$ cat src/rtl/flasher_datapath_if.sv
// Flasher datapath bus: controls from next_state_generator and the
// board, registered state and lamp outputs back to them.
interface flasher_datapath_if;
  logic        flick_raw;
  logic        step_en;
  logic [2:0]  main_state_n;
  logic [4:0]  counter_load;
  logic        counter_load_en;
  logic [1:0]  count_state;
  logic [2:0]  main_state;
  logic [4:0]  counter;
  logic        flick;
  logic        kickback_match;
  logic [15:0] led;

  modport master (
    output flick_raw, step_en, main_state_n,
    output counter_load, counter_load_en, count_state,
    input  main_state, counter, flick,
    input  kickback_match, led
  );

  modport slave (
    input  flick_raw, step_en, main_state_n,
    input  counter_load, counter_load_en, count_state,
    output main_state, counter, flick,
    output kickback_match, led
  );
endinterface

$ cat src/rtl/flasher_datapath.sv
// Flasher datapath: state/counter registers, flick synchroniser,
// kickback detect and thermometer lamp decode.
module flasher_datapath (
  input logic               clk,
  input logic               rst,
  flasher_datapath_if.slave bus
);
  typedef enum logic [2:0] {
    INIT       = 3'd0,
    ONLED0_15  = 3'd1,
    OFFLED15_5 = 3'd2,
    ONLED5_10  = 3'd3,
    OFFLED10_0 = 3'd4,
    ONLED0_5   = 3'd5,
    OFFLED5_0  = 3'd6,
    ILLEGAL    = 3'd7
  } state_e;

  typedef enum logic [1:0] {
    COUNT_DIS     = 2'd0,
    COUNT_UP_EN   = 2'd1,
    COUNT_DOWN_EN = 2'd2,
    COUNT_RSVD    = 2'd3
  } count_e;

  state_e      st_q;
  logic [4:0]  cnt_q;
  logic [4:0]  cnt_d;
  logic        sync1_q;
  logic        sync2_q;
  logic [15:0] led_d;

  always_comb begin
    cnt_d = cnt_q;
    if (bus.counter_load_en) begin
      cnt_d = bus.counter_load;
    end else begin
      case (count_e'(bus.count_state))
        COUNT_UP_EN:
          if (cnt_q != 5'd31) cnt_d = cnt_q + 5'd1;
        COUNT_DOWN_EN:
          if (cnt_q != 5'd0) cnt_d = cnt_q - 5'd1;
        default: cnt_d = cnt_q;
      endcase
    end
  end

  // Illegal state 7 is registered as-is; recovery is upstream's job.
  always_ff @(posedge clk or posedge rst) begin
    if (rst) begin
      st_q  <= INIT;
      cnt_q <= 5'd0;
    end else if (bus.step_en) begin
      st_q  <= state_e'(bus.main_state_n);
      cnt_q <= cnt_d;
    end
  end

  always_ff @(posedge clk or posedge rst) begin
    if (rst) begin
      sync1_q <= 1'b0;
      sync2_q <= 1'b0;
    end else begin
      sync1_q <= bus.flick_raw;
      sync2_q <= sync1_q;
    end
  end

  always_comb begin
    led_d = '0;
    for (int i = 0; i < 16; i++) begin
      led_d[i] = (int'(cnt_q) > i);
    end
  end

  assign bus.main_state     = st_q;
  assign bus.counter        = cnt_q;
  assign bus.flick          = sync2_q;
  assign bus.led            = led_d;
  assign bus.kickback_match = sync2_q &
    (((st_q == OFFLED15_5) && (cnt_q == 5'd5)) ||
     ((st_q == OFFLED10_0) && (cnt_q == 5'd0)));
endmodule

$ cat src/flat_wrapper.sv
// flat-port wrapper written by rule: the top's interface ports become plain ports
module flasher_datapath_flat 
  (clk, rst, bus_flick_raw, bus_step_en, bus_main_state_n, bus_counter_load, bus_counter_load_en, bus_count_state, bus_main_state, bus_counter, bus_flick, bus_kickback_match, bus_led);
  flasher_datapath_if bus_i ();
  input logic clk;
  input logic rst;
  input wire logic [$bits(bus_i.flick_raw)-1:0] bus_flick_raw;
  input wire logic [$bits(bus_i.step_en)-1:0] bus_step_en;
  input wire logic [$bits(bus_i.main_state_n)-1:0] bus_main_state_n;
  input wire logic [$bits(bus_i.counter_load)-1:0] bus_counter_load;
  input wire logic [$bits(bus_i.counter_load_en)-1:0] bus_counter_load_en;
  input wire logic [$bits(bus_i.count_state)-1:0] bus_count_state;
  output wire logic [$bits(bus_i.main_state)-1:0] bus_main_state;
  output wire logic [$bits(bus_i.counter)-1:0] bus_counter;
  output wire logic [$bits(bus_i.flick)-1:0] bus_flick;
  output wire logic [$bits(bus_i.kickback_match)-1:0] bus_kickback_match;
  output wire logic [$bits(bus_i.led)-1:0] bus_led;
  assign bus_i.flick_raw = bus_flick_raw;
  assign bus_i.step_en = bus_step_en;
  assign bus_i.main_state_n = bus_main_state_n;
  assign bus_i.counter_load = bus_counter_load;
  assign bus_i.counter_load_en = bus_counter_load_en;
  assign bus_i.count_state = bus_count_state;
  assign bus_main_state = bus_i.main_state;
  assign bus_counter = bus_i.counter;
  assign bus_flick = bus_i.flick;
  assign bus_kickback_match = bus_i.kickback_match;
  assign bus_led = bus_i.led;
  flasher_datapath u_core (.clk(clk), .rst(rst), .bus(bus_i));
endmodule
$ cat config.mk
export PLATFORM = ihp-sg13g2
export DESIGN_NAME = flasher_datapath_flat
export DESIGN_NICKNAME = d
export VERILOG_FILES = /design/src/rtl/flasher_datapath_if.sv /design/src/rtl/flasher_datapath.sv /design/src/flat_wrapper.sv
export SDC_FILE = /design/constraint.sdc
export NUM_CORES = 1
export LEC_CHECK = 0
export ABC_AREA = 1
export BUFFER_PORTS_ARGS = -buffer_cell sg13g2_buf_2
export CORE_AREA = 20 20 83 86
export CTS_BUF_LIST = sg13g2_buf_8
export CTS_CLUSTER_SIZE = 4
export DETAILED_ROUTE_END_ITERATION = 10
export DIE_AREA = 0 0 103 106
export PLACE_DENSITY = 0.65
export RECOVER_POWER = 25
export SKIP_CTS_REPAIR_TIMING = 1
export SYNTH_ARGS = -nofsm -noshare
export SYNTH_HDL_FRONTEND = slang
export SYNTH_SLANG_ARGS = --single-unit
$ cat constraint.sdc
create_clock -name clk -period 1.2 [get_ports clk]
set_input_delay 0.12 -clock clk [delete_from_list [all_inputs] [get_ports clk]]
set_output_delay 0.12 -clock clk [all_outputs]
set_load 0.005 [all_outputs]
Yosys cells after proc, flatten, opt, wreduce, memory -nomap -nowiden
Cells that the tools add are included.

storage, ports and cells
  register bits = 10
  word-level logic and storage cells = 42

operators by class
  add/subtract/negate cells = 2
  $lt $le $gt $ge = 16
  equality and inequality tests = 8
  muxes and demuxes = 4
  bitwise operators = 1
  reductions and logical operators = 7

operators by type and width
  kind                   number
  $gt A5 B4 Y1 const B   8
  $gt A5 B3 Y1 const B   4
  $mux W5                3
  $gt A5 B1 Y1 const B   2
  $gt A5 B2 Y1 const B   2
  $pmux W5 S2            1
  $ne A3 B2 Y1 const B   2
  $add A5 B1 Y5 const B  1
  $eq A5 B3 Y1 const B   1
  $logic_not A5 Y1       1
  $ne A5 B5 Y1 const B   1
  $reduce_bool A5 Y1     1
  $sub A5 B1 Y5 const B  1
  $reduce_and A4 Y1      1
  $eq A3 B2 Y1 const B   1
  $eq A3 B3 Y1 const B   1
  $reduce_bool A3 Y1     1
  $eq A2 B1 Y1 const B   1
  $eq A2 B2 Y1 const B   1
  $logic_and A1 B1 Y1    2
  $and A1 B1 Y1          1
  $logic_or A1 B1 Y1     1

Logic depth before layout (Yosys ltp)
Gate-level depths: netlist of run 1.

  depth after elaboration = 4
  gate-level depth with buffers = 9
  gate-level depth less buffers = 9

Worst setup path after synthesis of run 1
No wires, ideal clock.

  kind = register to register
  from = reg u_core.cnt_q[4], in the netlist u_core.bus.counter[4]
  to = reg u_core.cnt_q[2], in the netlist u_core.bus.counter[2]
  library setup time = 0.119 ns
  data arrival time = 0.852 ns
  data required time = 1.081 ns
  path slack = 0.229 ns
  stages on the path, launching flop included = 8
  cell sequence = dfrbpq_1 nor2_2 nand3_1 nand2_2 nand3_1 nand2_2 nand2b_1 nand2_1

on the way
  cells in the longest elaborated chain, start to end = 3

ends and longest elaborated chain
  element                                                    RTL line                                        RTL
  start, declared                                            flasher_datapath.sv:27                          logic [4:0] cnt_q;
  start signal, assigned                                     flasher_datapath.sv:55                          cnt_q <= cnt_d;
  $ne A5 B5 Y1 / $reduce_bool A5 Y1 (equally long branches)  flasher_datapath.sv:40, flasher_datapath.sv:42
  $ne A3 B2 Y1 (no line)                                     n/a
  $reduce_and A4 Y1 (no line) *                              n/a

Mark *: on every way between the ends. The rest lies on a longest branch, timed or not.
A chain may end at the register's enable or synchronous reset.

Worst setup path after layout of run 1
  from = reg u_core.cnt_q[2], in the netlist u_core.bus.counter[2]
  to = out bus_kickback_match

on the way
  cells in the longest elaborated chain, start to end = 4

ends and longest elaborated chain
  element                                                  RTL line                                        RTL
  $eq A5 B3 Y1 / $logic_not A5 Y1 (equally long branches)  flasher_datapath.sv:81, flasher_datapath.sv:82
  $logic_and A1 B1 Y1 (on tied branches)                   flasher_datapath.sv:81, flasher_datapath.sv:82
  $logic_or A1 B1 Y1 *                                     flasher_datapath.sv:81                          (((st_q == OFFLED15_5) && (cnt_q == 5'd5)) ||
  $and A1 B1 Y1 *                                          flasher_datapath.sv:80                          assign bus.kickback_match = sync2_q &
  end, declared                                            flat_wrapper.sv:16                              output wire logic [$bits(bus_i.kickback_match)-1:0] bus_kickback_match;

Marked as above.

==> results of run 1 <==
-- Yosys cell counts --
| master | n |
|---|---|
| or2_1 | 1 |
| dfrbpq_1 | 10 |
| inv_1 | 17 |
| nor2_1 | 14 |
| nand2_2 | 3 |
| nor3_1 | 3 |
| nand3_1 | 9 |
| nand2b_1 | 2 |
| o21ai_1 | 13 |
| nor2b_1 | 1 |
| buf_1 | 1 |
| nand2_1 | 34 |
| nor2_2 | 1 |
| a21oi_1 | 5 |
| xnor2_1 | 1 |
| buf_2 | 1 |
-- worst min path at each step --
stage | endpoint | slack, ns | depth (start not counted)
3_3_place_gp | u_core.bus.flick | 0.18 | 0
3_5_place_dp | u_core.bus.flick | 0.19 | 0
2_1_floorplan | u_core.sync1_q | 0.15 | 0
4_1_cts | u_core.sync1_q | 0.08 | 1
5_1_grt | u_core.sync1_q | 0.08 | 1
6_report | u_core.sync1_q | 0.09 | 1
-- cell families (layout without fill, tap and decap cells) --
family | Yosys count | after routing | synth area share, %
buffers and inverters | 19 | 66 | 8.29
AOI/OAI and AO/OA | 18 | 18 | 12.4
DFF | 10 | 10 | 37.3
xor gates and xnor gates | 1 | 1 | 1.10
and+or+nand+nor | 68 | 68 | 40.9
-- state kept, by name, indices dropped and copies added, names as in the netlist --
name and flops:
u_core.bus.counter 5, u_core.bus.main_state 3, u_core.bus.flick 1, u_core.sync1_q 1
-- worst max-delay path, delay by kind of cell (launching register included) --
kind / cells / cell delay, ns
buffers and inverters: 2 / 0.21
flip-flops: 1 / 0.22
AND/OR/NAND/NOR: 5 / 0.43
-- final cells by class --
cell class,instances,area (µm²)
clock buffer,3,70.8
timing repair buffer,46,403
sequential,10,490
fill,260,2000
inverter,17,92.5
multi-input combinational,87,719
-- report_power, final --
group / total (mW) / internal, mW / switching, mW
clock: 0.261 / 0.184 / 0.0778
sequential: 0.543 / 0.504 / 0.0391
combinational: 0.398 / 0.179 / 0.219
-- stage by stage --
step / util [%] / hold slack (ns) / area, µm² / std cells / setup WS [ns]
2_1_floorplan: - / 0.152 / 1310 / 116 / 0.229
6_report: 47.0 / 0.0867 / 1770 / 163 / 0.0872
5_1_grt: 47.0 / 0.0825 / 1770 / 163 / 0.00241
3_3_place_gp: 44.8 / 0.184 / 1690 / 158 / 0.122
4_1_cts: 46.6 / 0.0829 / 1760 / 161 / 0.0333
3_5_place_dp: 44.8 / 0.193 / 1690 / 158 / 0.137
-- per-layer routing --
layer | up-vias | GRT usage [%] | wire length, µm
Metal5 | - | 0 | 0
Metal2 | 358 | 14.7 | 2300
Metal1 | 466 | - | -
Metal4 | 0 | 0 | 63
Metal3 | 17 | 5.40 | 1140
==> impl_metrics.ini, run 1 <==
[place]
gp_congestion = 0.496
dpl.hpwl_mm = 2.95
port_buffers = 40

[power_and_ir_drop]
p_leak_nw = 128
vdd_drop_max_mv = 11.2
power-per-cell-area_nw_per_um2 = 678
power_mw = 1.20

[setup_path]
startpoint = u_core.bus.counter[2]
worstReg2RegEnd = u_core.bus.counter[2]
crit_path_max_incr_delay_ns = 0.22
critPathLaunchType = flop
required_ns = 1.08
ff2ff_path_depth = 8
endpoint = bus_kickback_match
crit_path_frequent_cell = nand3_1
rrSetupSlack_ns = 0.13
r2r-start = u_core.bus.counter[2]
crit_fanout = 7
crit_slowest_cell = dfrbpq_1
critPathArrivalTime_ns = 0.99
end_kind = primary output
cp_cell_sequence = inv_1 -> nor3_1 -> nand3_1 -> nand2_1 -> nand3_1 -> nor2_1 -> buf_2
criticalPathCategory = reg -> out

[die]
row_count = 16
ios = 41
die_x_um = 103
die_h_um = 106
initial_core_util_pct = 34.8
num_tap_cells = 0
die-area_um2 = 10900
core_area_um2 = 3770

[worst_hold_path]
hold_start = bus_flick_raw
hold_class = in -> reg

[sta]
finalCritPeriodShare_pct = 92.7
finalClockSkew_ns = 0.000443
rsz0062_at_grt = false
hold_viol_final = 0
setup_viol = 0
fmaxAchievable_mhz = 899
tightest_slew_ns = 0.262
maxSlewViolCount = 0
slew_headroom_pct = 89.6
setup_tns_ns = 0
drv_fanout = 0
min_period_ns = 1.11

[yosys]
synth_cell_types = 16
synth_nets = 131
yosysWarnings = 1
synthTopCellsByArea = dfrbpq_1, nand2_1, o21ai_1, nor2_1, inv_1
syn-cell-area_um2 = 1310
ys_seq_area_share_pct = 37.3
synthCells = 116
postSynthAreaPerCell_um2 = 11.3
synth_top_area_share_pct = 37.3
synth_top_cell_by_area = dfrbpq_1
ys_ff_latch = 10

[detailed_routing]
drc = 0
avgRoutedWirePerCell_um = 21.5
viasPerCell = 5.16
drt-pass1-iter-count = 4
vias = 841
drt-initial-drc-count = 49
ant_nets = 0
routed_wl_mm = 3.50

[global_routing]
track_usage_pct = 4.66
antenna_found_initial = 0
grt_pass1_vias = 841
overflow = 0
grt_pass1_wl_mm = 5.46
grt_max_degree = 9

[layout]
fin_nets = 180
drive_gt1_share_pct = 28.2
layout_commonest_cell = buf_2
area_growth_pct = 35.1
num_antenna_cells = 0
final_cell_mix = buf_2, nand2_1, inv_1

[clocking]
clock_tree.root_cell = buf_8
numCtsBuffers = 3
path_clk_slew_ns = 0.02
cts_tree = built
htreeDepth = 1
clock_latency_ns = 0.12
clk_path_buf_depth = 2
clock-sinks = 10

[status]
status = finished, final reports clean

[job]
drv_cap = 0
Note: power is estimated with default switching activity, not from simulation.
==> run 2, diff against run 1 <==
==> constraint.sdc (replaced) <==
create_clock -name clk -period 1.2 [get_ports clk]
set_input_delay 0.18 -clock clk [delete_from_list [all_inputs] [get_ports clk]]
set_output_delay 0.18 -clock clk [all_outputs]
set_load 0.005 [all_outputs]
==> run 2 against run 1 <==
Clock power shrank 2%. Flip-flop and latch count is the same. Via count grew 1.2%. Critical path type unchanged. Core utilization grew 0.87 points. Final cell count grew 1.8%. Final area grew 1.8%. Largest power group unchanged. Total power grew 0.36%. Clock skew is essentially flat. Clock-buffer cell count is the same. Register-to-register slack lost 0.02 ns. Setup slack lost 0.0026 ns. Global-route usage shrank 0.067 points.
==> impl_metrics.ini, run 2 (synthesis results as in run 1) <==
[status]
status = finished, final reports clean

[layout]
drive_gt1_share_pct = 29.5
num_antenna_cells = 0
largest_register_ffs = 5
layout_commonest_cell = buf_2
fin_area_um2 = 1810
final_cell_mix = buf_2, nand2_1, inv_1
fin_nets = 183
area_growth_pct = 37.6

[sta]
finalClockSkew_ns = 0.000187
drv_fanout = 0
slew_headroom_pct = 89.8
tightest_slew_ns = 0.256
maxSlewViolCount = 0
finalCritPeriodShare_pct = 93.0
setup_viol = 0
fmaxAchievable_mhz = 897
min_period_ns = 1.12
hold_viol_final = 0

[global_routing]
grtUsagemetal2_pct = 13.8
overflow = 0
metal4_usage_pct = 0
busiest_layer = Metal2
grt_pass1_vias = 884
grt_pass1_wl_mm = 5.59
track_usage_pct = 4.59
antenna_found_initial = 0
metal3_usage_pct = 5.79
grt_max_degree = 9

[die]
core_area_um2 = 3770
row_count = 16
die_x_um = 103
num_tap_cells = 0
ios = 41
initial_core_util_pct = 34.8
die-area_um2 = 10900
die_h_um = 106

[setup_path]
critPathArrivalTime_ns = 0.94
crit_slowest_cell = dfrbpq_1
crit_path_max_incr_delay_ns = 0.24
critPathLaunchType = flop
r2r-start = u_core.bus.counter[1]
cp_cell_sequence = nor2_2 -> nand3_1 -> inv_1 -> a21oi_1 -> nor2_1 -> buf_2
ff2ff_path_depth = 8
critPathTopFamily = simple AND/OR/NAND/NOR gates
rrSetupSlack_ns = 0.11
end_kind = primary output
criticalPathCategory = reg -> out
crit_fanout = 7
path_buf_inv = 2
required_ns = 1.02
worstReg2RegEnd = u_core.bus.counter[2]

[detailed_routing]
route.metal3.wl_mm = 1.15
drt-pass1-iter-count = 4
ant_nets = 0
routed_wl_mm = 3.35
drc = 0
drt-initial-drc-count = 46
viasPerCell = 5.13
wl_metal4_um = 88
vias = 851
avgRoutedWirePerCell_um = 20.2
drt-metal2-wl_mm = 2.11

[clocking]
numCtsBuffers = 3
path_clk_slew_ns = 0.02
clock_tree.root_cell = buf_8
clk_path_buf_depth = 2
clock-sinks = 10
cts_tree = built
clock_latency_ns = 0.12
htreeDepth = 1

[place]
placed_area_um2 = 1700
gp_congestion = 0.490
dpl.hpwl_mm = 2.89
port_buffers = 40

[job]
drv_cap = 0

[worst_hold_path]
hold_class = in -> reg
hold_start = bus_flick_raw
whs_path_depth = 1
hold_end = u_core.sync1_q

[power_and_ir_drop]
power_mw = 1.21
p_leak_nw = 130
vdd_drop_max_mv = 8.96
power-per-cell-area_nw_per_um2 = 668
## run 2: changes by cell type in the layout (fill, tap and decap cells not counted)
cell	delta
nor3_2	+1
nor3_1	-1
buf_2	+1
inv_2	+1
buf_1	+2
inv_1	-1
## run 2: area by class of cell
class	instances	area, µm²
timing repair buffer	49	426
fill	244	1970
clock buffer	3	70.8
inverter	17	94.3
multi-input combinational	87	726
sequential	10	490
## run 2: worst register-to-register path, stage delays in order (launching register included)
cell      delay, ns
dfrbpq_1       0.24
nor2_2         0.12
nand3_1        0.15
buf_1          0.11
nand2_2        0.04
nand3_1        0.10
nand2_2        0.09
nand2b_1       0.09
nand2_1        0.04
## run 2: per-layer routing
| layer | up-vias | part of all wire (%) |
|---|---|---|
| Metal2 | 361 | 63 |
| Metal1 | 474 | - |
| Metal4 | 0 | 2.6 |
| Metal5 | - | 0 |
| Metal3 | 16 | 34 |
## run 2: worst max-delay path by stage
stage | start | end | depth (start not counted)
6_report | u_core.bus.counter[1] | bus_kickback_match | 6
5_1_grt | u_core.bus.counter[1] | bus_kickback_match | 6
4_1_cts | u_core.bus.counter[1] | bus_kickback_match | 6
2_1_floorplan | u_core.bus.counter[4] | u_core.bus.counter[2] | 7
3_5_place_dp | u_core.bus.counter[1] | u_core.bus.counter[2] | 7
3_3_place_gp | u_core.bus.counter[1] | bus_kickback_match | 6
## run 2: where the power goes
part,internal (mW),switching [mW]
logic,0.187,0.217
registers,0.504,0.0426
clock network,0.184,0.0737
## run 2: through the flow
step           cells  worst slack [ns]  hold WS, ns  setup TNS (ns)  utilization, %
4_1_cts          162           -0.0610        0.144         -0.0610            46.8
5_1_grt          166           -0.0228        0.142         -0.0894            47.9
6_report         166            0.0846        0.147               0            47.9
3_5_place_dp     159            0.0801        0.194               0            45.0
2_1_floorplan    116             0.229        0.184               0               -
3_3_place_gp     159            0.0778        0.185               0            45.0
